**src/rtl/conv_layer_sched.sv**
```systemverilog
// Sequencer for the image CONV engine: 3x3 conv fetch/MAC, layer-0 writes, then 2x2 max-pool and layer-1 writes.
// Latency: addresses and write/read strobes follow state combinationally; MAC/pool strobes lag their issue by 1 cycle.
// No backpressure: once started, runs 11 cycles/pixel then 6 cycles/pool output; ready is ignored while busy.
module conv_layer_sched #(
  parameter int IMG_LOG2 = 6,
  parameter int ADDR_W   = 2 * IMG_LOG2
) (
  input  logic              clk,
  input  logic              reset,
  input  logic              ready,
  output logic              busy,
  output logic [ADDR_W-1:0] iaddr,
  output logic              pad,
  output logic [3:0]        tap_idx,
  output logic              mac_clr,
  output logic              mac_en,
  output logic              pool_clr,
  output logic              pool_en,
  output logic              crd,
  output logic [ADDR_W-1:0] caddr_rd,
  output logic              cwr,
  output logic [ADDR_W-1:0] caddr_wr,
  output logic [2:0]        csel
);

  localparam int PW = IMG_LOG2 - 1;
  localparam logic [IMG_LOG2-1:0] ONE_RC = 1;
  localparam logic [PW-1:0]       ONE_P  = 1;

  typedef enum logic [2:0] {
    IDLE    = 3'd0,
    C_FETCH = 3'd1,
    C_LAST  = 3'd2,
    C_WB    = 3'd3,
    P_RD    = 3'd4,
    P_LAST  = 3'd5,
    P_WB    = 3'd6
  } state_t;

  state_t state_q, state_d;

  // Conv position (row, col), kernel tap, pool block (i, j) and read index within the block.
  logic [IMG_LOG2-1:0] r_q, r_d, c_q, c_d;
  logic [3:0]          k_q, k_d;
  logic [PW-1:0]       i_q, i_d, j_q, j_d;
  logic [1:0]          q_q, q_d;

  // Address holding registers and delayed datapath strobes.
  logic [ADDR_W-1:0] iaddr_q, iaddr_d;
  logic [ADDR_W-1:0] caddr_rd_q, caddr_rd_d;
  logic [ADDR_W-1:0] caddr_wr_q, caddr_wr_d;
  logic              mac_en_q, mac_en_d;
  logic              mac_clr_q, mac_clr_d;
  logic              pad_q, pad_d;
  logic [3:0]        tap_idx_q, tap_idx_d;
  logic              pool_en_q, pool_en_d;
  logic              pool_clr_q, pool_clr_d;

  // Tap geometry: kr/kc are kernel row/col 0..2, i.e. offset +1.
  logic [1:0]          kr, kc;
  logic [IMG_LOG2-1:0] tap_row, tap_col;
  logic                tap_pad;
  logic [ADDR_W-1:0]   tap_addr;
  logic                pix_last, blk_last;

  assign pix_last = (r_q == '1) && (c_q == '1);
  assign blk_last = (i_q == '1) && (j_q == '1);

  // Split the tap index into kernel row/col and form the bounds-checked image address.
  always_comb begin
    kr = 2'd0;
    kc = 2'd0;
    case (k_q)
      4'd0: begin kr = 2'd0; kc = 2'd0; end
      4'd1: begin kr = 2'd0; kc = 2'd1; end
      4'd2: begin kr = 2'd0; kc = 2'd2; end
      4'd3: begin kr = 2'd1; kc = 2'd0; end
      4'd4: begin kr = 2'd1; kc = 2'd1; end
      4'd5: begin kr = 2'd1; kc = 2'd2; end
      4'd6: begin kr = 2'd2; kc = 2'd0; end
      4'd7: begin kr = 2'd2; kc = 2'd1; end
      4'd8: begin kr = 2'd2; kc = 2'd2; end
      default: begin kr = 2'd0; kc = 2'd0; end
    endcase
    // Edge tests are done on the unmodified counters so a -1/+1 never wraps into a neighbour row/col.
    tap_pad = ((kr == 2'd0) && (r_q == '0)) || ((kr == 2'd2) && (r_q == '1)) ||
              ((kc == 2'd0) && (c_q == '0)) || ((kc == 2'd2) && (c_q == '1));
    tap_row = (kr == 2'd0) ? (r_q - ONE_RC) : ((kr == 2'd2) ? (r_q + ONE_RC) : r_q);
    tap_col = (kc == 2'd0) ? (c_q - ONE_RC) : ((kc == 2'd2) ? (c_q + ONE_RC) : c_q);
    tap_addr = tap_pad ? '0 : ADDR_W'({tap_row, tap_col});
  end

  // State, counters and output holding registers.
  always_ff @(posedge clk or negedge reset) begin
    if (!reset) begin
      state_q    <= IDLE;
      r_q        <= '0;
      c_q        <= '0;
      k_q        <= '0;
      i_q        <= '0;
      j_q        <= '0;
      q_q        <= '0;
      iaddr_q    <= '0;
      caddr_rd_q <= '0;
      caddr_wr_q <= '0;
      mac_en_q   <= 1'b0;
      mac_clr_q  <= 1'b0;
      pad_q      <= 1'b0;
      tap_idx_q  <= '0;
      pool_en_q  <= 1'b0;
      pool_clr_q <= 1'b0;
    end else begin
      state_q    <= state_d;
      r_q        <= r_d;
      c_q        <= c_d;
      k_q        <= k_d;
      i_q        <= i_d;
      j_q        <= j_d;
      q_q        <= q_d;
      iaddr_q    <= iaddr_d;
      caddr_rd_q <= caddr_rd_d;
      caddr_wr_q <= caddr_wr_d;
      mac_en_q   <= mac_en_d;
      mac_clr_q  <= mac_clr_d;
      pad_q      <= pad_d;
      tap_idx_q  <= tap_idx_d;
      pool_en_q  <= pool_en_d;
      pool_clr_q <= pool_clr_d;
    end
  end

  // Next state and counter advance.
  always_comb begin
    state_d = state_q;
    r_d     = r_q;
    c_d     = c_q;
    k_d     = k_q;
    i_d     = i_q;
    j_d     = j_q;
    q_d     = q_q;
    case (state_q)
      IDLE: begin
        if (ready) begin
          state_d = C_FETCH;
          r_d     = '0;
          c_d     = '0;
          k_d     = '0;
          i_d     = '0;
          j_d     = '0;
          q_d     = '0;
        end
      end
      C_FETCH: begin
        if (k_q == 4'd8) begin
          state_d = C_LAST;
          k_d     = '0;
        end else begin
          k_d = k_q + 4'd1;
        end
      end
      C_LAST: state_d = C_WB;
      C_WB: begin
        // Row/col both wrap to 0 after the last pixel, ready for the next frame.
        c_d = c_q + ONE_RC;
        if (c_q == '1) r_d = r_q + ONE_RC;
        state_d = pix_last ? P_RD : C_FETCH;
      end
      P_RD: begin
        if (q_q == 2'd3) begin
          state_d = P_LAST;
          q_d     = '0;
        end else begin
          q_d = q_q + 2'd1;
        end
      end
      P_LAST: state_d = P_WB;
      P_WB: begin
        j_d = j_q + ONE_P;
        if (j_q == '1) i_d = i_q + ONE_P;
        state_d = blk_last ? IDLE : P_RD;
      end
      default: state_d = IDLE;
    endcase
  end

  // Per-state outputs; addresses hold their last value outside the states that drive them.
  always_comb begin
    busy       = (state_q != IDLE);
    cwr        = 1'b0;
    crd        = 1'b0;
    csel       = 3'b000;
    iaddr_d    = iaddr_q;
    caddr_rd_d = caddr_rd_q;
    caddr_wr_d = caddr_wr_q;
    mac_en_d   = 1'b0;
    mac_clr_d  = 1'b0;
    pad_d      = 1'b0;
    tap_idx_d  = '0;
    pool_en_d  = 1'b0;
    pool_clr_d = 1'b0;
    case (state_q)
      C_FETCH: begin
        iaddr_d   = tap_addr;
        mac_en_d  = 1'b1;
        mac_clr_d = (k_q == 4'd0);
        pad_d     = tap_pad;
        tap_idx_d = k_q;
      end
      C_WB: begin
        cwr        = 1'b1;
        csel       = 3'b001;
        caddr_wr_d = ADDR_W'({r_q, c_q});
      end
      P_RD: begin
        crd        = 1'b1;
        csel       = 3'b001;
        caddr_rd_d = ADDR_W'({i_q, q_q[1], j_q, q_q[0]});
        pool_en_d  = 1'b1;
        pool_clr_d = (q_q == 2'd0);
      end
      P_WB: begin
        cwr        = 1'b1;
        csel       = 3'b011;
        caddr_wr_d = ADDR_W'({i_q, j_q});
      end
      default: ;
    endcase
  end

  assign iaddr    = iaddr_d;
  assign caddr_rd = caddr_rd_d;
  assign caddr_wr = caddr_wr_d;
  assign mac_en   = mac_en_q;
  assign mac_clr  = mac_clr_q;
  assign pad      = pad_q;
  assign tap_idx  = tap_idx_q;
  assign pool_en  = pool_en_q;
  assign pool_clr = pool_clr_q;

endmodule

```
**config.mk**
```make
export PLATFORM = asap7
export DESIGN_NAME = conv_layer_sched
export DESIGN_NICKNAME = d
export VERILOG_FILES = /design/src/rtl/conv_layer_sched.sv
export SDC_FILE = /design/constraint.sdc
export NUM_CORES = 1
export LEC_CHECK = 0
export BUFFER_PORTS_ARGS = -buffer_cell BUFx2_ASAP7_75t_R
export CELL_PAD_IN_SITES_DETAIL_PLACEMENT = 1
export CELL_PAD_IN_SITES_GLOBAL_PLACEMENT = 2
export CORE_AREA = 1 1 11.9 14.3
export CORNER = WC
export CTS_BUF_LIST = BUFx8_ASAP7_75t_R
export CTS_CLUSTER_SIZE = 16
export DETAILED_ROUTE_END_ITERATION = 10
export DIE_AREA = 0 0 12.9 15.3
export MAX_ROUTING_LAYER = M5
export PLACE_DENSITY = 0.95
export SYNTH_ARGS = -nofsm -noshare
export SYNTH_HDL_FRONTEND = slang
export SYNTH_SLANG_ARGS = --single-unit
```
**constraint.sdc**
```tcl
# times in ps, capacitances in fF
create_clock -name clk -period 1340 [get_ports clk]
set_clock_uncertainty 5 [all_clocks]
set_input_delay 67 -clock clk [delete_from_list [all_inputs] [get_ports clk]]
set_output_delay 67 -clock clk [all_outputs]
set_load 1 [all_outputs]
```
==> results of run 1 <==
## final cells by class
class / count / area (um2) / area share
tie: 77 / 3.37 / 0.0466
multi-input combinational: 274 / 29.3 / 0.406
inverter: 41 / 1.82 / 0.0252
sequential: 76 / 28.8 / 0.399
clock inverter: 6 / 0.467 / 0.00646
tap: 96 / 2.80 / 0.0388
timing repair buffer: 53 / 3.88 / 0.0537
clock buffer: 10 / 1.75 / 0.0242
## registers in the layout, indices dropped and copies added, names as in the netlist
| signal | cells |
|---|---|
| pool_en | 1 |
| q_q | 2 |
| r_q | 6 |
| k_q | 4 |
| pad | 1 |
| j_q | 5 |
| tap_idx | 4 |
| state_q | 3 |
| mac_en | 1 |
| pool_clr | 1 |
| i_q | 5 |
| caddr_rd_q | 12 |
| c_q | 6 |
| mac_clr | 1 |
| iaddr_q | 12 |
| caddr_wr_q | 12 |
## cell families (layout without fill, tap and decap cells)
kind of cell / count (synthesis) / count (layout) / share of synthesized area
compound gates: 123 / 123 / 0.229
fa+ha+maj: 1 / 1 / 0.00209
flops: 76 / 76 / 0.459
xor+xnor: 14 / 14 / 0.0357
buf+inv: 73 / 110 / 0.0731
other cells: 2 / 77 / 0.00139
simple gates: 136 / 136 / 0.200
## path summary, 6_finish.rpt
check,startpoint,end,slack (ps),cells past startpoint
max,state_q[0],caddr_wr[8],598,6
max in group asynchronous,reset,caddr_wr_q[4],1117,2
min reg2reg,caddr_wr_q[7],caddr_wr_q[7],73,1
max reg2reg,state_q[0],i_q[2],764,6
min,reset,pool_en,6,1
min in group clk,ready,r_q[3],55,4
## through the flow
stage / total power, mW / hold WS [ps] / instance area [um2] / instances
after global routing: 0.206 / 6.71 / 72.2 / 633
final: 0.197 / 6.41 / 72.2 / 633
after floorplan: 0.142 / 33.8 / 66.1 / 500
after global placement: 0.156 / 72.7 / 70.0 / 617
after CTS: 0.199 / 10.6 / 72.2 / 633
after detailed placement: 0.158 / 73.4 / 70.0 / 617
## power groups by stage
stage / combinational (mW) / clock [mW] / sequential, mW
final: 0.0970 / 0.0406 / 0.0596
after global routing: 0.102 / 0.0432 / 0.0606
after CTS: 0.0975 / 0.0413 / 0.0597
after detailed placement: 0.0973 / 0 / 0.0605
after global placement: 0.0957 / 0 / 0.0601
after floorplan: 0.0892 / 0 / 0.0532
## metal layers
layer  vias up  wire length [um]
M1        1573                 -
M6           0                 0
M7           -                 0
M2        2286               491
M5           0                27
M4          27                74
M3         157               652
## cells in the mapped netlist (9+ instances only)
library cell,n,area [um2]
NAND2x1,21,1.84
OR2x2,10,0.875
AND3x1,20,1.75
BUFx2,20,1.46
AO21x1,31,2.71
OAI21x1,22,2.57
DFFASRHQNx1,76,28.8
OR3x1,19,1.66
OA21x2,19,1.94
OAI22x1,10,1.46
INVx1,40,1.75
AOI21x1,14,1.63
XNOR2x2,9,1.44
NOR2x1,21,1.84
AND2x2,31,2.71
## worst register-to-register path, stage delays in order (launching register included)
cell         delay (ps)
DFFASRHQNx1         137
INVx2                35
OR3x1               119
OR3x1                98
AND2x2               54
OR5x1                81
OAI21x1              16
## cell usage in the layout (no fill, tap or decap), types with 4 or more instances in the layout
cell         netlist  layout
AND2x2            31      31
AND3x1            20      20
AO21x1            31      31
AO221x1            5       5
AO31x2             4       4
AO32x1             4       4
AOI21x1           14      14
BUFx2             20      52
BUFx8              0      10
DFFASRHQNx1       76      76
INVx1             40      39
INVx2              1       4
NAND2x1           21      21
NOR2x1            21      21
OA211x2            4       4
OA21x2            19      19
OA22x2             7       7
OAI21x1           22      22
OAI22x1           10      10
OR2x2             10      10
OR3x1             19      19
TIEHIx1            1      76
XNOR2x2            9       9
XOR2x2             5       5
==> impl_metrics.json, run 1 <==
{
  "status": "finished, final reports clean",
  "drt_iter0_drc": 128,
  "use_m4": 0.0215,
  "p_int_mw": 0.118,
  "worstPathArrival_ps": 670,
  "syn_area_um2": 62.8,
  "fin_crit_sh": 0.554,
  "end_kind": "output port",
  "nNetsFinal": 535,
  "yosysSeqAreaShare": 0.459,
  "cp_top_family": "simple AND/OR/NAND/NOR gates",
  "grt_use_m2": 0.179,
  "hold_viol": 0,
  "coreArea_um2": 141,
  "start_util": 0.447,
  "seqPwrFrac": 0.302,
  "synth-async-reset-ratio": 1.00,
  "p_sw_mw": 0.0783,
  "clkSlewWorstSetupHoldPaths_ps": 24,
  "numCtsBuffers": 9,
  "via_per_inst": 6.39,
  "cp_slowest_stage_delay_ps": 157,
  "layout-area-overhead-vs-synth_pct": 15.0,
  "clkSinkCount": 76,
  "synth_cell_type_count": 39,
  "synth_warnings": 1,
  "cts_hold_buf": 0,
  "ctsResizeCount": 0,
  "cts_buffer_depth": 2,
  "globalRoutem3Util": 0.168,
  "gp_congestion": 0.579,
  "path_buf_inv": 2,
  "die_h_um": 15.3,
  "maxSlewViolCount": 0,
  "cts_tree": "done",
  "wl_um": 1250,
  "h-tree-depth": 3,
  "io_buffers": 52,
  "setup_tns_ps": 0,
  "syn_area_per_cell_um2": 0.148,
  "ios": 54,
  "grt.total_usage": 0.104,
  "setup_viol": 0,
  "swShare": 0.397,
  "grt_overflow": 0,
  "tightest_slew_ps": 253,
  "crit_path_top_delay_cell": "NAND2x1",
  "pwr-share-comb": 0.492,
  "fmax_mhz": 1350,
  "hold_path.class": "in2async",
  "dieArea_um2": 197,
  "relSlewSlack": 0.209,
  "cp_data_required_time_ps": 1268,
  "clock_power_share": 0.206,
  "setup.worst_path.start_class": "register",
  "setup_ws_ps": 598,
  "ys_ff_latch": 76,
  "drt-pass1-iter-count": 3,
  "drcViolationCount": 0,
  "die_w_um": 12.9,
  "fin_util": 0.513,
  "path_max_fanout": 17,
  "clock_latency_ps": 77,
  "vias": 4043,
  "placement.setup.worst_slack_ps": 688,
  "ys_dominant_reg_cell": "DFFASRHQNx1",
  "critPathKind": "reg2out",
  "period_needed_ps": 742,
  "rows": 48,
  "drv_cap": 0,
  "ant_nets": 0,
  "post-cts-setup-buffers": 0,
  "crit_path_cell_trace": "INVx2, OR3x1, NAND2x1, NOR2x1, AO221x1, BUFx2",
  "n_antenna_cell": 0,
  "grt_setup_unrepaired": "false",
  "drive_above_1_share": 0.313,
  "wl_per_cell_um": 1.97,
  "n_fill_cell": 935,
  "hpwl_um": 948,
  "busiest_layer": "M2",
  "powerDensity_mw_per_mm2": 2730,
  "p_leak_nw": 778,
  "grt_pass1_vias": 3993,
  "grt_pass1_wl_um": 2000,
  "cts_root_buffer": "BUFx8",
  "synth_cells": 425,
  "ir_drop_uv": 1530,
  "grt_max_degree": 40
}
(Power assumes the default switching activity.)
==> run 2: changes to the inputs <==
--- a/config.mk
+++ b/config.mk
@@ -8,14 +8,14 @@
 export BUFFER_PORTS_ARGS = -buffer_cell BUFx2_ASAP7_75t_R
 export CELL_PAD_IN_SITES_DETAIL_PLACEMENT = 1
 export CELL_PAD_IN_SITES_GLOBAL_PLACEMENT = 2
-export CORE_AREA = 1 1 11.9 14.3
+export CORE_AREA = 1 1 13 15.6
 export CORNER = WC
 export CTS_BUF_LIST = BUFx8_ASAP7_75t_R
 export CTS_CLUSTER_SIZE = 16
 export DETAILED_ROUTE_END_ITERATION = 10
-export DIE_AREA = 0 0 12.9 15.3
+export DIE_AREA = 0 0 14 16.6
 export MAX_ROUTING_LAYER = M5
-export PLACE_DENSITY = 0.95
+export PLACE_DENSITY = 0.85
 export SYNTH_ARGS = -nofsm -noshare
 export SYNTH_HDL_FRONTEND = slang
 export SYNTH_SLANG_ARGS = --single-unit
==> constraint.sdc (replaced) <==
# times in ps, capacitances in fF
create_clock -name clk -period 675 [get_ports clk]
set_clock_uncertainty 5 [all_clocks]
set_input_delay 33.75 -clock clk [delete_from_list [all_inputs] [get_ports clk]]
set_output_delay 33.75 -clock clk [all_outputs]
set_load 1 [all_outputs]
==> run 2 against run 1 <==
  * Sequential power increased by 91%
  * Combinational power up 110%
  * Via count grew 4.7%
  * Wire length increased by 5.9%
  * Setup slack worse by 570 ps
  * Critical endpoint is now iaddr[1]
  * Largest cell class unchanged
==> impl_metrics.json, run 2 (same netlist as run 1, synthesis figures left out) <==
{
  "status": "finished, final reports clean",
  "via_per_inst": 6.49,
  "critPathKind": "reg2out",
  "clkSlewWorstSetupHoldPaths_ps": 27,
  "hold_viol": 0,
  "cp_top_family": "flip-flops",
  "path_max_fanout": 14,
  "h-tree-depth": 3,
  "clkSinkCount": 76,
  "worstPathArrival_ps": 610,
  "timing.rr.start": "state_q[2]",
  "dieArea_um2": 232,
  "layout-area-overhead-vs-synth_pct": 17.0,
  "reg.largest.list": "caddr_rd_q x12, caddr_wr_q x12, iaddr_q x12",
  "hold_path.class": "in2async",
  "drt_iter0_drc": 144,
  "fin_util": 0.430,
  "post-cts-setup-buffers": 0,
  "p_leak_nw": 791,
  "hpwl_um": 984,
  "tightest_slew_ps": 229,
  "die_w_um": 14,
  "setup_tns_ps": 0,
  "nNetsFinal": 544,
  "ant_nets": 0,
  "rr_endpoint": "i_q[3]",
  "crit_path_cell_trace": "XNOR2x2, OAI22x1, NAND2x1, OA211x2, NAND3x1, OAI22x1, BUFx2",
  "ir_drop_uv": 1720,
  "drive_above_1_share": 0.324,
  "setup_viol": 0,
  "ctsResizeCount": 0,
  "cts_buffer_depth": 2,
  "setup.worst_path.start_class": "register",
  "die_h_um": 16.6,
  "crit_path_top_delay_cell": "DFFASRHQNx1",
  "rows": 53,
  "path_common_cell": "OAI22x1",
  "drcViolationCount": 0,
  "powerDensity_mw_per_mm2": 5420,
  "grt_max_degree": 49,
  "hold_slack_ps": 10.9,
  "wl_per_cell_um": 2.02,
  "coreArea_um2": 171,
  "wl_um": 1320,
  "grt_pass1_wl_um": 2100,
  "vias": 4233,
  "reg2reg_depth": 6,
  "maxSlewViolCount": 0,
  "drv_cap": 0,
  "cp_slowest_stage_delay_ps": 161,
  "cp_data_required_time_ps": 636,
  "cts_root_buffer": "BUFx8",
  "wl_m3_um": 679,
  "reg2reg_slack_ps": 130,
  "drt-pass1-iter-count": 3,
  "gp_congestion": 0.583,
  "n_antenna_cell": 0,
  "grt_setup_unrepaired": "false",
  "power_mw": 0.398,
  "grt.total_usage": 0.0921,
  "fin_crit_sh": 0.961,
  "numCtsBuffers": 9,
  "dr_wl_m4_um": 71,
  "path_buf_inv": 1,
  "m2_length_um": 542,
  "grt_overflow": 0,
  "grt_pass1_vias": 4102,
  "final_cell_mix": "DFFASRHQNx1 (76), TIEHIx1 (76), BUFx2 (60)",
  "ios": 54,
  "fmax_mhz": 1540,
  "clock_latency_ps": 79,
  "end_kind": "output port",
  "start_util": 0.368,
  "relSlewSlack": 0.283,
  "io_buffers": 52,
  "period_needed_ps": 649,
  "cts_tree": "done"
}
[run 2: changes by cell type in the layout (fill, tap and decap cells not counted)]
cell | before | now
INVx4 | 2 | 1
INVx6 | 0 | 4
BUFx2 | 52 | 60
BUFx3 | 1 | 2
INVx2 | 4 | 3
INVx3 | 1 | 0
CKINVDCx5p33 | 0 | 1
BUFx8 | 10 | 9
INVx5 | 1 | 0
[run 2: worst reg2reg max path: stages, from the launching register on]
cell and delay (ps):
DFFASRHQNx1 119, BUFx2 64, OR3x1 75, BUFx2 71, INVx1 76, AO221x1 72
OA21x2 34
[run 2: layer usage]
metal  GRT usage  part of all wire
M2         0.164              0.41
M7             -                 0
M5        0.0188             0.019
M3         0.145              0.52
M6             -                 0
M4        0.0167             0.054
[run 2: cell type report]
| type | instances | area [um2] |
|---|---|---|
| Tap cell | 106 | 3.09 |
| Fill cell | 1094 | 97.3 |
| Timing Repair Buffer | 62 | 4.55 |
| Multi-Input combinational cell | 274 | 29.3 |
| Clock buffer | 9 | 1.57 |
| Clock inverter | 7 | 0.933 |
| Tie cell | 77 | 3.37 |
| Inverter | 41 | 1.82 |
| Sequential cell | 76 | 28.8 |
[run 2: metrics by stage]
| step | instance area, um2 | setup slack (ps) | std cells |
|---|---|---|---|
| 6_report | 73.5 | 26.3 | 652 |
| 4_1_cts | 73.5 | 26.1 | 652 |
| 5_1_grt | 73.5 | 3.92 | 652 |
| 2_1_floorplan | 66.1 | 188 | 500 |
| 3_3_place_gp | 70.9 | 127 | 635 |
| 3_5_place_dp | 70.9 | 117 | 635 |
[run 2: where the power goes]
group / switching (mW) / internal, mW
Combinational: 0.100 / 0.0989
Sequential: 0.0178 / 0.0957
Clock: 0.0445 / 0.0409
[run 2: repair_timing]
item / 4_1_cts / 5_1_grt
setup endpoints to repair: 0 / 0
hold buffers: 1 / 0
hold endpoints to repair: 40 / 0
[run 2: worst max-delay path by stage]
stage | endpoint | cells after the start | startpoint | slack (ps)
floorplan | iaddr[5] | 8 | r_q[0] | 188
global placement | iaddr[2] | 7 | r_q[1] | 127
detailed placement | iaddr[1] | 7 | k_q[1] | 117
CTS | iaddr[1] | 7 | k_q[1] | 26
global route | iaddr[9] | 7 | k_q[1] | 4
finish | iaddr[1] | 7 | k_q[1] | 26
==> run 3: changes to the inputs <==
==> config.mk (replaced) <==
export PLATFORM = asap7
export DESIGN_NAME = conv_layer_sched
export DESIGN_NICKNAME = d
export VERILOG_FILES = /design/src/rtl/conv_layer_sched.sv
export SDC_FILE = /design/constraint.sdc
export NUM_CORES = 1
export LEC_CHECK = 0
export CELL_PAD_IN_SITES_DETAIL_PLACEMENT = 1
export CELL_PAD_IN_SITES_GLOBAL_PLACEMENT = 2
export CORE_AREA = 1 1 12.6 15.1
export CORNER = WC
export CTS_BUF_LIST = BUFx8_ASAP7_75t_R
export CTS_CLUSTER_SIZE = 16
export DETAILED_ROUTE_END_ITERATION = 10
export DIE_AREA = 0 0 13.6 16.1
export DONT_BUFFER_PORTS = 1
export MAX_ROUTING_LAYER = M5
export PLACE_DENSITY_LB_ADDON = 0.08
export SYNTH_ARGS = -nofsm -noshare
export SYNTH_HDL_FRONTEND = slang
export SYNTH_SLANG_ARGS = --single-unit
==> run 3 against run 2 <==
  * Maximum frequency is 3.5% higher
  * Worst hold slack worse by 7.8 ps
  * Clock power is 7.4% lower
  * Die area is 5.8% lower
  * Cell count is 8.6% lower
  * Critical path depth is 2 lower
  * Critical path type unchanged
==> impl_metrics.json, run 3 (same netlist as run 1, synthesis figures left out) <==
{
  "dr_wl_m4_um": 78,
  "vias": 3897,
  "power_mw": 0.374,
  "gp_congestion": 0.561,
  "ir_drop_uv": 1510,
  "final_area_um2": 69.3,
  "die_h_um": 16.1,
  "critPathKind": "reg2out",
  "clkSlewWorstSetupHoldPaths_ps": 23,
  "drt-pass1-iter-count": 3,
  "m2_length_um": 511,
  "dpl_cell_area_um2": 66.7,
  "setup_ws_ps": 48.5,
  "min-delay-start": "ready",
  "cp_top_family": "simple AND/OR/NAND/NOR gates",
  "top_layer_used": "M5",
  "placed_cells": 575,
  "relSlewSlack": 0.374,
  "ant_nets": 0,
  "post-cts-setup-buffers": 0,
  "n_antenna_cell": 0,
  "cts_buffer_depth": 2,
  "wl_um": 1280,
  "wl_per_cell_um": 2.15,
  "reg.largest.list": "caddr_rd_q x12, caddr_wr_q x12, iaddr_q x12",
  "hold_path.class": "in2reg",
  "crit_path_top_delay_cell": "DFFASRHQNx1",
  "grt_overflow": 0,
  "via_per_inst": 6.54,
  "cts_tree": "done",
  "ios": 54,
  "worstPathArrival_ps": 588,
  "drt_iter0_drc": 87,
  "period_needed_ps": 627,
  "p_leak_nw": 689,
  "crit_path_cell_trace": "INVx1, OR3x1, NAND2x1, BUFx2, OAI22x1",
  "clock_latency_ps": 77,
  "hold_viol": 0,
  "fmax_mhz": 1600,
  "grt_pass1_vias": 3830,
  "placement.setup.worst_slack_ps": 128,
  "dieArea_um2": 219,
  "tightest_slew_ps": 200,
  "coreArea_um2": 159,
  "setup.worst_path.start_class": "register",
  "drcViolationCount": 0,
  "path_buf_inv": 2,
  "die_w_um": 13.6,
  "drv_cap": 0,
  "grt_pass1_wl_um": 2030,
  "final_cell_mix": "DFFASRHQNx1 (76), TIEHIx1 (76), INVx1 (41)",
  "grt_setup_unrepaired": "false",
  "layout.cells.non_filler": 596,
  "setup.worst_path.start": "state_q[2]",
  "end_kind": "output port",
  "io_buffers": 0,
  "h-tree-depth": 3,
  "n_fill_cell": 997,
  "status": "finished, final reports clean",
  "layout-area-overhead-vs-synth_pct": 10.3,
  "clkSinkCount": 76,
  "rows": 51,
  "wl_m3_um": 661,
  "hpwl_um": 943,
  "numCtsBuffers": 9,
  "grt.total_usage": 0.0968,
  "fin_crit_sh": 0.928,
  "nNetsFinal": 492,
  "grt_max_degree": 64,
  "cp_slowest_stage_delay_ps": 151,
  "path_max_fanout": 15,
  "cp_data_required_time_ps": 636,
  "maxSlewViolCount": 0,
  "setup_viol": 0,
  "setup_tns_ps": 0,
  "powerDensity_mw_per_mm2": 5400,
  "start_util": 0.395,
  "cts_root_buffer": "BUFx8",
  "timing.rr.start": "state_q[2]",
  "drive_above_1_share": 0.249
}
[run 3: where the power goes]
part	switching, mW	leakage, nW	internal [mW]
combinational	0.0961	506	0.0850
clock	0.0376	38.0	0.0415
sequential	0.0172	145	0.0958
[run 3: repair_timing]
action | 4_1_cts | 5_1_grt
hold endpoints to repair | 78 | 0
hold buffers | 5 | 0
setup endpoints to repair | 0 | 0
[run 3: worst paths after layout]
kind | to | slack, ps | cells after the start
setup / recovery | caddr_wr[10] | 48 | 5
setup reg to reg | caddr_wr_q[10] | 135 | 5
max in group asynchronous | caddr_wr_q[7] | 534 | 4
min in group asynchronous | caddr_rd_q[11] | 13 | 3
hold reg to reg | caddr_wr_q[9] | 77 | 1
hold / removal | j_q[4] | 3 | 2
[run 3: area by class of cell]
cell class              count  area [um2]  share of cell area
flip-flops and latches     76        28.8               0.416
inverters                  41        1.82              0.0263
well taps                 102        2.97              0.0429
repair buffers             10       0.831              0.0120
clock buffers              10        1.75              0.0253
clock inverters             6       0.379             0.00547
multi-input cells         274        29.3               0.423
tie cells                  77        3.37              0.0486
[run 3: stage by stage]
step                utilization  hold slack (ps)
finish                    0.435             3.07
global route              0.435             3.74
CTS                       0.435            0.458
detailed placement        0.419             3.03
global placement          0.419             2.82
floorplan                     -            0.502
[run 3: per-layer routing]
layer | up-vias | global-route usage
M6 | 0 | -
M2 | 2267 | 0.161
M3 | 113 | 0.153
M4 | 30 | 0.0280
M5 | 0 | 0.0200
M1 | 1487 | -
M7 | - | -
